File: config.mk
export PLATFORM = asap7
export DESIGN_NAME = pipe_cu_flat
export DESIGN_NICKNAME = d
export VERILOG_FILES = /design/src/rtl/pipe_cu_pkg.sv /design/src/rtl/pipe_cu_if.sv /design/src/rtl/pipe_cu_decode.sv /design/src/rtl/pipe_cu.sv /design/src/flat_wrapper.sv
export SDC_FILE = /design/constraint.sdc
export NUM_CORES = 1
export LEC_CHECK = 0
export ABC_CLOCK_PERIOD_IN_PS = 530
export BUFFER_PORTS_ARGS = -buffer_cell BUFx2_ASAP7_75t_R
export CAP_MARGIN = 10
export CORE_MARGIN = 1.2
export CORE_UTILIZATION = 40
export CORNER = WC
export CTS_CLUSTER_SIZE = 16
export DETAILED_ROUTE_END_ITERATION = 7
export PLACE_DENSITY_LB_ADDON = 0.3
export SYNTH_ARGS = -nofsm -noshare
export SYNTH_HDL_FRONTEND = slang
export SYNTH_SLANG_ARGS = --single-unit
File: constraint.sdc
# times in ps, capacitances in fF
create_clock -name clock -period 530 [get_ports clock]
set_input_delay 106 -clock clock [delete_from_list [all_inputs] [get_ports clock]]
set_output_delay 106 -clock clock [all_outputs]
set_load 1 [all_outputs]
File: src/rtl/pipe_cu_pkg.sv
// pipe_cu_pkg: shared encodings for the pipelined RV32I control unit.
//   - opcode constants for every instruction class the decoder knows
//   - ALU / writeback-select / forward-select encodings
//   - ctrl_t: the control bundle carried from ID through WB
package pipe_cu_pkg;

    localparam logic [6:0] OPC_R_TYPE = 7'b0110011;
    localparam logic [6:0] OPC_I_TYPE = 7'b0010011;
    localparam logic [6:0] OPC_LOAD   = 7'b0000011;
    localparam logic [6:0] OPC_STORE  = 7'b0100011;
    localparam logic [6:0] OPC_B_TYPE = 7'b1100011;
    localparam logic [6:0] OPC_JAL    = 7'b1101111;
    localparam logic [6:0] OPC_JALR   = 7'b1100111;
    localparam logic [6:0] OPC_LUI    = 7'b0110111;
    localparam logic [6:0] OPC_AUIPC  = 7'b0010111;
    localparam logic [6:0] OPC_ECALL  = 7'b1110011;

    localparam logic [3:0] ALU_ADD   = 4'b0000;
    localparam logic [3:0] ALU_PASSB = 4'b1111;

    localparam logic [1:0] WB_DATAR = 2'd0;
    localparam logic [1:0] WB_ALU   = 2'd1;
    localparam logic [1:0] WB_PC4   = 2'd2;

    localparam logic [1:0] FWD_RF    = 2'b00;
    localparam logic [1:0] FWD_EXMEM = 2'b01;
    localparam logic [1:0] FWD_MEMWB = 2'b10;

    typedef struct packed {
        logic       valid;
        logic       asel;
        logic       bsel;
        logic [3:0] alusel;
        logic       brun;
        logic       memrw;
        logic       regwen;
        logic [1:0] wbsel;
        logic       jump;
        logic       branch;
        logic       is_load;
        logic       ecall;
        logic       illegal;
        logic [2:0] func3;
    } ctrl_t;

    // A bubble writes nothing; WBSel rests at ALU so idle outputs are 0 except wb_WBSel.
    function automatic ctrl_t ctrl_bubble();
        ctrl_t c;
        c       = '0;
        c.wbsel = WB_ALU;
        return c;
    endfunction

endpackage

File: src/rtl/pipe_cu_if.sv
// pipe_cu_if: ID/EX-side inputs and per-stage control outputs of pipe_cu.
//   master: the datapath (drives ID fields and comparator results, reads controls)
//   slave:  pipe_cu
interface pipe_cu_if #(parameter int REG_AW = 5);
    logic              id_valid;
    logic [6:0]        OPC;
    logic [2:0]        func3;
    logic [6:0]        func7;
    logic [REG_AW-1:0] rs1;
    logic [REG_AW-1:0] rs2;
    logic [REG_AW-1:0] rd;
    logic              BrEQ;
    logic              BrLT;
    logic              ex_ASel;
    logic              ex_BSel;
    logic [3:0]        ex_ALUSel;
    logic              ex_BrUn;
    logic              ex_PCSel;
    logic [1:0]        fwdA;
    logic [1:0]        fwdB;
    logic              mem_MemRW;
    logic [2:0]        mem_func3;
    logic              wb_RegWEn;
    logic [1:0]        wb_WBSel;
    logic [REG_AW-1:0] wb_rd;
    logic              stall;
    logic              flush;
    logic              illegal;
    logic              halt;

    modport master (
        output id_valid, OPC, func3, func7, rs1, rs2, rd, BrEQ, BrLT,
        input  ex_ASel, ex_BSel, ex_ALUSel, ex_BrUn, ex_PCSel, fwdA, fwdB,
               mem_MemRW, mem_func3, wb_RegWEn, wb_WBSel, wb_rd,
               stall, flush, illegal, halt
    );

    modport slave (
        input  id_valid, OPC, func3, func7, rs1, rs2, rd, BrEQ, BrLT,
        output ex_ASel, ex_BSel, ex_ALUSel, ex_BrUn, ex_PCSel, fwdA, fwdB,
               mem_MemRW, mem_func3, wb_RegWEn, wb_WBSel, wb_rd,
               stall, flush, illegal, halt
    );
endinterface

File: src/rtl/pipe_cu_decode.sv
// pipe_cu_decode: combinational ID-stage decode table.
//   in:  id_valid, opc, func3, func7, rd_zero (rd == x0)
//   out: ctrl (control bundle for ID->EX), use_rs1/use_rs2 (sources actually read)
module pipe_cu_decode
    import pipe_cu_pkg::*;
(
    input  logic       id_valid,
    input  logic [6:0] opc,
    input  logic [2:0] func3,
    input  logic [6:0] func7,
    input  logic       rd_zero,
    output ctrl_t      ctrl,
    output logic       use_rs1,
    output logic       use_rs2
);

    logic unused_func7;
    assign unused_func7 = ^{func7[6], func7[4:0]};

    always_comb begin
        ctrl    = ctrl_bubble();
        use_rs1 = 1'b0;
        use_rs2 = 1'b0;
        if (id_valid) begin
            ctrl.valid = 1'b1;
            ctrl.func3 = func3;
            use_rs1    = (opc != OPC_LUI) && (opc != OPC_JAL);
            case (opc)
                OPC_R_TYPE: begin
                    ctrl.regwen = 1'b1;
                    ctrl.alusel = {func7[5], func3};
                    use_rs2     = 1'b1;
                end
                OPC_I_TYPE: begin
                    ctrl.bsel   = 1'b1;
                    ctrl.regwen = 1'b1;
                    // only SRAI uses func7[5]; for other immediates it is immediate data
                    ctrl.alusel = {(func3 == 3'b101) && func7[5], func3};
                end
                OPC_LOAD: begin
                    ctrl.bsel    = 1'b1;
                    ctrl.regwen  = 1'b1;
                    ctrl.wbsel   = WB_DATAR;
                    ctrl.is_load = 1'b1;
                end
                OPC_STORE: begin
                    ctrl.bsel  = 1'b1;
                    ctrl.memrw = 1'b1;
                    use_rs2    = 1'b1;
                end
                OPC_B_TYPE: begin
                    ctrl.asel   = 1'b1;
                    ctrl.bsel   = 1'b1;
                    ctrl.brun   = func3[1];
                    ctrl.branch = 1'b1;
                    use_rs2     = 1'b1;
                end
                OPC_JAL: begin
                    ctrl.asel   = 1'b1;
                    ctrl.bsel   = 1'b1;
                    ctrl.regwen = 1'b1;
                    ctrl.wbsel  = WB_PC4;
                    ctrl.jump   = 1'b1;
                end
                OPC_JALR: begin
                    ctrl.bsel   = 1'b1;
                    ctrl.regwen = 1'b1;
                    ctrl.wbsel  = WB_PC4;
                    ctrl.jump   = 1'b1;
                end
                OPC_LUI: begin
                    ctrl.bsel   = 1'b1;
                    ctrl.regwen = 1'b1;
                    ctrl.alusel = ALU_PASSB;
                end
                OPC_AUIPC: begin
                    ctrl.asel   = 1'b1;
                    ctrl.bsel   = 1'b1;
                    ctrl.regwen = 1'b1;
                end
                OPC_ECALL: ctrl.ecall   = 1'b1;
                default:   ctrl.illegal = 1'b1;
            endcase
            if (rd_zero) ctrl.regwen = 1'b0;
        end
    end

endmodule

File: src/rtl/pipe_cu.sv
// pipe_cu: pipelined control unit for the 5-stage RV32I core.
//   clock, reset : core clock, synchronous active-high reset
//   bus (slave)  : ID fields + BrEQ/BrLT in; per-stage controls, forward selects,
//                  stall/flush, illegal pulse and sticky halt out
//   ENABLE_FWD   : 1 forwarding + load-use stall; 0 no forwarding, stall on any RAW
module pipe_cu
    import pipe_cu_pkg::*;
#(
    parameter int REG_AW     = 5,
    parameter bit ENABLE_FWD = 1'b1
)
(
    input logic     clock,
    input logic     reset,
    pipe_cu_if.slave bus
);

    ctrl_t id_ctrl;
    logic  id_use_rs1, id_use_rs2;

    pipe_cu_decode u_decode (
        .id_valid (bus.id_valid),
        .opc      (bus.OPC),
        .func3    (bus.func3),
        .func7    (bus.func7),
        .rd_zero  (bus.rd == '0),
        .ctrl     (id_ctrl),
        .use_rs1  (id_use_rs1),
        .use_rs2  (id_use_rs2)
    );

    ctrl_t             ex_q, ex_d, mem_q, mem_d, wb_q, wb_d;
    logic [REG_AW-1:0] ex_rd_q, ex_rd_d, ex_rs1_q, ex_rs1_d, ex_rs2_q, ex_rs2_d;
    logic [REG_AW-1:0] mem_rd_q, mem_rd_d, wb_rd_q, wb_rd_d;
    logic              halt_q, halt_d;

    logic       br_taken, ex_pcsel, raw_hazard, halt, stall;
    logic [1:0] fwd_a, fwd_b;

    function automatic logic id_reads(input logic [REG_AW-1:0] r,
                                      input logic [REG_AW-1:0] s1, input logic [REG_AW-1:0] s2,
                                      input logic u1, input logic u2);
        return (r != '0) && ((u1 && (s1 == r)) || (u2 && (s2 == r)));
    endfunction

    always_comb begin
        br_taken = 1'b0;
        case (ex_q.func3)
            3'b000:         br_taken = bus.BrEQ;
            3'b001:         br_taken = !bus.BrEQ;
            3'b100, 3'b110: br_taken = bus.BrLT;
            3'b101, 3'b111: br_taken = !bus.BrLT;
            default:        br_taken = 1'b0;
        endcase
        ex_pcsel = ex_q.valid && (ex_q.jump || (ex_q.branch && br_taken));
    end

    always_comb begin
        if (ENABLE_FWD) begin
            raw_hazard = ex_q.valid && ex_q.is_load &&
                         id_reads(ex_rd_q, bus.rs1, bus.rs2, id_use_rs1, id_use_rs2);
        end else begin
            raw_hazard = (ex_q.regwen  && id_reads(ex_rd_q,  bus.rs1, bus.rs2, id_use_rs1, id_use_rs2)) ||
                         (mem_q.regwen && id_reads(mem_rd_q, bus.rs1, bus.rs2, id_use_rs1, id_use_rs2)) ||
                         (wb_q.regwen  && id_reads(wb_rd_q,  bus.rs1, bus.rs2, id_use_rs1, id_use_rs2));
        end
        halt  = halt_q || (wb_q.valid && wb_q.ecall);
        // a taken redirect squashes the ID instruction, so holding it would be pointless
        stall = !ex_pcsel && (halt || raw_hazard);
    end

    always_comb begin
        fwd_a = FWD_RF;
        fwd_b = FWD_RF;
        if (ENABLE_FWD) begin
            // a load in EX/MEM has no data yet; the load-use stall covers that case
            if (mem_q.regwen && !mem_q.is_load && (mem_rd_q == ex_rs1_q)) fwd_a = FWD_EXMEM;
            else if (wb_q.regwen && (wb_rd_q == ex_rs1_q))                fwd_a = FWD_MEMWB;
            if (mem_q.regwen && !mem_q.is_load && (mem_rd_q == ex_rs2_q)) fwd_b = FWD_EXMEM;
            else if (wb_q.regwen && (wb_rd_q == ex_rs2_q))                fwd_b = FWD_MEMWB;
        end
    end

    always_comb begin
        ex_d     = id_ctrl;
        ex_rd_d  = bus.rd;
        ex_rs1_d = bus.rs1;
        ex_rs2_d = bus.rs2;
        if (stall || ex_pcsel || !bus.id_valid) begin
            ex_d     = ctrl_bubble();
            ex_rd_d  = '0;
            ex_rs1_d = '0;
            ex_rs2_d = '0;
        end
        mem_d    = ex_q;
        mem_rd_d = ex_rd_q;
        wb_d     = mem_q;
        wb_rd_d  = mem_rd_q;
        halt_d   = halt;
    end

    always_ff @(posedge clock) begin
        if (reset) begin
            ex_q     <= ctrl_bubble();
            mem_q    <= ctrl_bubble();
            wb_q     <= ctrl_bubble();
            ex_rd_q  <= '0;
            ex_rs1_q <= '0;
            ex_rs2_q <= '0;
            mem_rd_q <= '0;
            wb_rd_q  <= '0;
            halt_q   <= 1'b0;
        end else begin
            ex_q     <= ex_d;
            mem_q    <= mem_d;
            wb_q     <= wb_d;
            ex_rd_q  <= ex_rd_d;
            ex_rs1_q <= ex_rs1_d;
            ex_rs2_q <= ex_rs2_d;
            mem_rd_q <= mem_rd_d;
            wb_rd_q  <= wb_rd_d;
            halt_q   <= halt_d;
        end
    end

    logic unused_wb;
    assign unused_wb = ^wb_q;

    assign bus.ex_ASel   = ex_q.asel;
    assign bus.ex_BSel   = ex_q.bsel;
    assign bus.ex_ALUSel = ex_q.alusel;
    assign bus.ex_BrUn   = ex_q.brun;
    assign bus.ex_PCSel  = ex_pcsel;
    assign bus.fwdA      = fwd_a;
    assign bus.fwdB      = fwd_b;
    assign bus.mem_MemRW = mem_q.memrw;
    assign bus.mem_func3 = mem_q.func3;
    assign bus.wb_RegWEn = wb_q.regwen;
    assign bus.wb_WBSel  = wb_q.wbsel;
    assign bus.wb_rd     = wb_rd_q;
    assign bus.stall     = stall;
    assign bus.flush     = ex_pcsel;
    assign bus.illegal   = ex_q.valid && ex_q.illegal;
    assign bus.halt      = halt;

endmodule
File: src/flat_wrapper.sv
// flat-port wrapper written by rule: the top's interface ports become plain ports
module pipe_cu_flat import pipe_cu_pkg::*;
#(
    parameter int REG_AW     = 5,
    parameter bit ENABLE_FWD = 1'b1
)
  (clock, reset, bus_id_valid, bus_OPC, bus_func3, bus_func7, bus_rs1, bus_rs2, bus_rd, bus_BrEQ, bus_BrLT, bus_ex_ASel, bus_ex_BSel, bus_ex_ALUSel, bus_ex_BrUn, bus_ex_PCSel, bus_fwdA, bus_fwdB, bus_mem_MemRW, bus_mem_func3, bus_wb_RegWEn, bus_wb_WBSel, bus_wb_rd, bus_stall, bus_flush, bus_illegal, bus_halt);
  pipe_cu_if #(.REG_AW(REG_AW)) bus_i ();
  input logic clock;
  input logic reset;
  input wire logic [$bits(bus_i.id_valid)-1:0] bus_id_valid;
  input wire logic [$bits(bus_i.OPC)-1:0] bus_OPC;
  input wire logic [$bits(bus_i.func3)-1:0] bus_func3;
  input wire logic [$bits(bus_i.func7)-1:0] bus_func7;
  input wire logic [$bits(bus_i.rs1)-1:0] bus_rs1;
  input wire logic [$bits(bus_i.rs2)-1:0] bus_rs2;
  input wire logic [$bits(bus_i.rd)-1:0] bus_rd;
  input wire logic [$bits(bus_i.BrEQ)-1:0] bus_BrEQ;
  input wire logic [$bits(bus_i.BrLT)-1:0] bus_BrLT;
  output wire logic [$bits(bus_i.ex_ASel)-1:0] bus_ex_ASel;
  output wire logic [$bits(bus_i.ex_BSel)-1:0] bus_ex_BSel;
  output wire logic [$bits(bus_i.ex_ALUSel)-1:0] bus_ex_ALUSel;
  output wire logic [$bits(bus_i.ex_BrUn)-1:0] bus_ex_BrUn;
  output wire logic [$bits(bus_i.ex_PCSel)-1:0] bus_ex_PCSel;
  output wire logic [$bits(bus_i.fwdA)-1:0] bus_fwdA;
  output wire logic [$bits(bus_i.fwdB)-1:0] bus_fwdB;
  output wire logic [$bits(bus_i.mem_MemRW)-1:0] bus_mem_MemRW;
  output wire logic [$bits(bus_i.mem_func3)-1:0] bus_mem_func3;
  output wire logic [$bits(bus_i.wb_RegWEn)-1:0] bus_wb_RegWEn;
  output wire logic [$bits(bus_i.wb_WBSel)-1:0] bus_wb_WBSel;
  output wire logic [$bits(bus_i.wb_rd)-1:0] bus_wb_rd;
  output wire logic [$bits(bus_i.stall)-1:0] bus_stall;
  output wire logic [$bits(bus_i.flush)-1:0] bus_flush;
  output wire logic [$bits(bus_i.illegal)-1:0] bus_illegal;
  output wire logic [$bits(bus_i.halt)-1:0] bus_halt;
  assign bus_i.id_valid = bus_id_valid;
  assign bus_i.OPC = bus_OPC;
  assign bus_i.func3 = bus_func3;
  assign bus_i.func7 = bus_func7;
  assign bus_i.rs1 = bus_rs1;
  assign bus_i.rs2 = bus_rs2;
  assign bus_i.rd = bus_rd;
  assign bus_i.BrEQ = bus_BrEQ;
  assign bus_i.BrLT = bus_BrLT;
  assign bus_ex_ASel = bus_i.ex_ASel;
  assign bus_ex_BSel = bus_i.ex_BSel;
  assign bus_ex_ALUSel = bus_i.ex_ALUSel;
  assign bus_ex_BrUn = bus_i.ex_BrUn;
  assign bus_ex_PCSel = bus_i.ex_PCSel;
  assign bus_fwdA = bus_i.fwdA;
  assign bus_fwdB = bus_i.fwdB;
  assign bus_mem_MemRW = bus_i.mem_MemRW;
  assign bus_mem_func3 = bus_i.mem_func3;
  assign bus_wb_RegWEn = bus_i.wb_RegWEn;
  assign bus_wb_WBSel = bus_i.wb_WBSel;
  assign bus_wb_rd = bus_i.wb_rd;
  assign bus_stall = bus_i.stall;
  assign bus_flush = bus_i.flush;
  assign bus_illegal = bus_i.illegal;
  assign bus_halt = bus_i.halt;
  pipe_cu #(.REG_AW(REG_AW), .ENABLE_FWD(ENABLE_FWD)) u_core (.clock(clock), .reset(reset), .bus(bus_i));
endmodule
-- Word-level counts from Yosys, hierarchy flattened
Index checks and enable logic that the tools add are counted.
- logic and storage cells: 122
- bits in registers: 61
- output and inout port bits: 28
- input port bits: 37
- muxes and demuxes: 22
- equality and inequality tests: 24
- reduce and logical (&&, ||, !) cells: 43
- bitwise logic cells: 2
- operators by type and width (cell ; count):
    $eq A5 B5 Y1 ; 6
    $eq A7 B7 Y1 const B ; 4
    $eq A7 B6 Y1 const B ; 3
    $mux W20 ; 1
    $logic_and A1 B1 Y1 ; 17
    $eq A3 B3 Y1 const B ; 5
    $eq A7 B5 Y1 const B ; 2
    $mux W1 ; 14
    $pmux W4 S3 ; 1
    $reduce_or A10 Y1 ; 1
    $reduce_or A3 Y1 ; 3
    $mux W2 ; 4
    $reduce_or A2 Y1 ; 4
    $reduce_or A4 Y1 ; 2
    $reduce_or A8 Y1 ; 1
    $eq A7 B2 Y1 const B ; 1
    $ne A7 B6 Y1 const B ; 1
    $ne A7 B7 Y1 const B ; 1
    $reduce_or A7 Y1 ; 1
    $logic_or A1 B1 Y1 ; 6
    $logic_not A1 Y1 ; 5
    $logic_not A5 Y1 ; 1
    $reduce_bool A5 Y1 ; 1
    $pmux W1 S4 ; 1
    other kinds (4) ; 5

-- Longest topological paths before layout
- depth in word-level cells: 13
- depth in mapped cells: 6
- mapped depth without buffers: 5

-- Hierarchy
From an unflattened synthesis, not the netlist that was laid out.
- cell total of the unflattened synthesis: 300
- area, all modules: 41.407 µm²
- modules (own cells, without submodules) (module ; cells an instance ; seq. area each (µm²) ; area each (µm²) ; instances):
    pipe_cu ; 242 ; 17.788 ; 35.736 ; 1
    pipe_cu_decode ; 58 ; 0.000 ; 5.672 ; 1

-- Least setup slack after synthesis
Ideal clock, no wire load.
- path type: register -> output
- start: reg u_core.ex_rd_q[3]
- end: out bus_stall
- slack: 87.3 ps
- arrival: 336.7 ps
- cell stages (with the launch flop): 6
- cell sequence: DFFHQNx1 -> XNOR2x2 -> OR5x1 -> AO221x1 -> AOI21x1 -> OA21x2
- longest elaborated chain between the ends: 7
- RTL lines (item ; RTL line ; source):
    start, declared ; pipe_cu.sv:33 ; logic [REG_AW-1:0] ex_rd_q, ex_rd_d, ex_rs1_q, ex_rs1_d, ex_rs2_q, ex_rs2_d;
    start signal, assigned ; pipe_cu.sv:117 ; ex_rd_q <= ex_rd_d;
    $eq A5 B5 Y1 ; pipe_cu.sv:43 ; return (r != '0) && ((u1 && (s1 == r)) || (u2 && (s2 == r)));
    $logic_and A1 B1 Y1 ; pipe_cu.sv:43 ;
    $logic_or A1 B1 Y1 ; pipe_cu.sv:43 ;
    $logic_and A1 B1 Y1 * ; pipe_cu.sv:43 ;
    $logic_and A1 B1 Y1 * ; pipe_cu.sv:60 ; raw_hazard = ex_q.valid && ex_q.is_load &&
    $logic_or A1 B1 Y1 * ; pipe_cu.sv:69 ; stall = !ex_pcsel && (halt || raw_hazard);
    $logic_and A1 B1 Y1 * ; pipe_cu.sv:69 ;
    end, declared ; flat_wrapper.sv:32 ; output wire logic [$bits(bus_i.stall)-1:0] bus_stall;
Every way passes the cells marked *; elsewhere a longest branch is shown, timed or not.

-- Final worst setup path
Ends and elaborated chain as after synthesis.

==> impl_metrics.env <==
export IMPL_pwr_density_cell_nw_per_um2=4460
export IMPL_wl_m4_um=48
export IMPL_die_y_um=12.1
export IMPL_finClkSkew_ps=7.94
export IMPL_numCtsBuffers=9
export IMPL_violations="negative setup slack"
export IMPL_critical_path_required_ps=424
export IMPL_grt_pass1_wl_um=1020
export IMPL_clkTransAtPathRegs_ps=46
export IMPL_p_int_mw=0.154
export IMPL_wl_per_cell_um=1.52
export IMPL_wirelength_um=622
export IMPL_initial_core_util=0.413
export IMPL_timing_final_crit_share=1.09
export IMPL_drcViolationCount=0
export IMPL_cts_sinks=60
export IMPL_fmax_mhz=1740
export IMPL_combinationalPowerShare=0.106
export IMPL_worstPathArrival_ps=470
export IMPL_insertedDiodeCount=0
export IMPL_final_cell_mix="85 x BUFx2, 60 x DFFHQNx1, 31 x INVx1, 31 x AND3x1, 27 x NOR2x1"
export IMPL_synth_seq_cells=60
export IMPL_rows=35
export IMPL_grt_setup_unrepaired="true"
export IMPL_syn_num_nets=304
export IMPL_fp_dieW_um=12.1
export IMPL_overflow=0
export IMPL_end_kind="output pin"
export IMPL_track_usage=0.0536
export IMPL_antenna_left=0
export IMPL_dp_final_hpwl_um=495
export IMPL_clk_latency_ps=92
export IMPL_critical_path_max_stage_delay_ps=104
export IMPL_top_layer_used="M5"
export IMPL_p_seq_frac=0.540
export IMPL_cts_root_buffer="BUFx2"
export IMPL_setup_slack_ps=-46.1
export IMPL_fill_cells=490
export IMPL_cts_tree="done"
export IMPL_post_place_ws_ps=25.5
export IMPL_setup_viol=1
export IMPL_via_per_inst=5.62
export IMPL_startpoint_type="flip-flop"
export IMPL_cp_cell_sequence="XNOR2x2 -> OR5x1 -> AO221x1 -> AOI21x1 -> OA21x2 -> BUFx3"
export IMPL_syn2layout_area_growth_pct=20.3
export IMPL_slew_violations=0
export IMPL_drtPass1Iterations=2
export IMPL_syn_avg_cell_area_um2=0.141
export IMPL_p_leak_nw=548
export IMPL_cap_violations=0
export IMPL_first_global_vias=2295
export IMPL_portBuffers=58
export IMPL_m2_length_um=260
export IMPL_period_needed_ps=576
export IMPL_io_pins=65
export IMPL_crit_type="reg2out"
export IMPL_crit_family="compound AO/OA/AOI/OAI gates"
export IMPL_peakVddDrop_mv=1.12
export IMPL_power_total_mw=0.202
export IMPL_drive_gt1_frac=0.410
export IMPL_dieArea_um2=147
export IMPL_tightestPinTransition_ps=205
export IMPL_vias=2300
export IMPL_finalHoldViolations=0
export IMPL_dr_wl_m3_um=274
export IMPL_hold_class="in2reg"
export IMPL_hold_slack_ps=31.8
export IMPL_swShare=0.237
export IMPL_h_tree_depth=3
export IMPL_p_sw_mw=0.0480
export IMPL_ys_seq_area_frac=0.464
export IMPL_yosys_cell_types_count=29
export IMPL_worstPathMaxFanout=3
export IMPL_cp_num_buf_inv=1
export IMPL_core_um2=91.3
export IMPL_slew_headroom=0.361
export IMPL_p_clk_frac=0.354
export IMPL_status="finished, violations left"
export IMPL_syn_inst=267
export IMPL_grt_max_degree=25
export IMPL_syn_area_um2=37.7
export IMPL_final_common_cell="BUFx2"
export IMPL_cpMaxStageDelayCell="DFFHQNx1"
export IMPL_gp_congestion=0.496
export IMPL_ctsHoldBuffers=0
export IMPL_nets=371
export IMPL_ys_warn_count=1
export IMPL_drt_iter0_markers=66
export IMPL_clockBufferDepth=2
==> worst paths after layout <==
| check | from | endpoint | slack (ps) | cells after the start |
|---|---|---|---|---|
| setup / recovery | u_core.ex_rd_q[3]$_SDFF_PP0_ | bus_stall | -46 | 6 |
| hold / removal | bus_rd[1] | u_core.ex_rd_q[1]$_SDFF_PP0_ | 32 | 2 |
| setup reg to reg | u_core.ex_rd_q[1]$_SDFF_PP0_ | u_core.ex_rs2_q[0]$_SDFF_PP0_ | 29 | 7 |
| hold reg to reg | u_core.ex_q[4]$_SDFF_PP0_ | u_core.mem_q[4]$_SDFF_PP0_ | 64 | 1 |
==> per-stage QoR <==
step	TNS, ps	cell area (um2)	utilization	cells
CTS	-47.6	45.1	0.494	405
floorplan	0	37.7	-	267
finish	-46.1	45.4	0.497	409
global route	-72.8	45.4	0.497	409
detailed placement	0	43.1	0.472	383
global placement	0	43.1	0.472	383
==> area by class of cell <==
cell class	count	area, um2	share of cell area
timing repair buffer	79	5.80	0.128
clock buffer	14	1.41	0.0311
multi-input combinational	153	17.1	0.378
tap	70	2.04	0.0450
clock inverter	2	0.146	0.00321
sequential	60	17.5	0.385
inverter	31	1.36	0.0299
==> cell families (layout without fill, tap and decap cells) <==
logic type / after synthesis / in the layout / synth area share
AND/OR/NAND/NOR: 101 / 101 / 0.250
flip-flops: 60 / 60 / 0.464
buffers and inverters: 54 / 126 / 0.0819
XOR/XNOR: 30 / 30 / 0.129
AO/OA/AOI/OAI: 22 / 22 / 0.0753
==> cells in the mapped netlist <==
cell type,count,area [um2]
OAI21x1,1,0.117
BUFx2,19,1.39
OA31x2,1,0.219
AND3x1,31,2.71
INVx1,31,1.36
AO32x1,3,0.350
NOR2x1,27,2.36
XNOR2x2,17,2.73
AND4x1,11,1.12
OR5x1,3,0.350
NAND3x1,1,0.160
OR4x1,5,0.510
OR2x2,3,0.262
NAND2x1,5,0.437
NOR3x1,1,0.160
AOI21x1,1,0.117
OR3x1,4,0.350
AO221x1,3,0.437
AO21x1,3,0.262
BUFx3,4,0.350
XOR2x2,10,1.60
OA211x2,3,0.350
DFFHQNx1,60,17.5
AND2x2,5,0.437
OA21x2,4,0.408
AOI211x1,2,0.350
OA221x2,1,0.233
XNOR2x1,3,0.525
AND5x1,5,0.583
==> power groups by stage <==
stage / Clock (mW) / Combinational [mW] / Sequential (mW)
5_1_grt: 0.0755 / 0.0226 / 0.109
3_5_place_dp: 0 / 0.0207 / 0.114
6_report: 0.0717 / 0.0215 / 0.109
3_3_place_gp: 0 / 0.0206 / 0.114
2_1_floorplan: 0 / 0.0147 / 0.114
4_1_cts: 0.0722 / 0.0214 / 0.109
==> metal layers <==
layer | vias to the layer above | global-route usage
M1 | 1013 | -
M2 | 1129 | 0.119
M3 | 118 | 0.0962
M4 | 40 | 0.0204
M5 | 0 | 0.0291
M6 | 0 | 0
M7 | - | 0
==> flip-flops by register name (all words and copies together), names as in the netlist <==
name,count
u_core.bus.ex_ALUSel,4
u_core.bus.ex_ASel,1
u_core.bus.ex_BSel,1
u_core.bus.ex_BrUn,1
u_core.bus.mem_MemRW,1
u_core.bus.mem_func3,3
u_core.bus.wb_RegWEn,1
u_core.bus.wb_WBSel,2
u_core.bus.wb_rd,5
u_core.ex_q,12
u_core.ex_rd_q,5
u_core.ex_rs1_q,5
u_core.ex_rs2_q,5
u_core.halt_q,1
u_core.mem_q,6
u_core.mem_rd_q,5
u_core.wb_q,2
==> what timing repair did <==
action | 4_1_cts | 5_1_grt
gates resized for setup | 1 | 1
setup buffers | 6 | 4
pin swaps | 2 | 6
endpoints found under the setup margin | 1 | 2
Power figures use the tool's default switching activity.
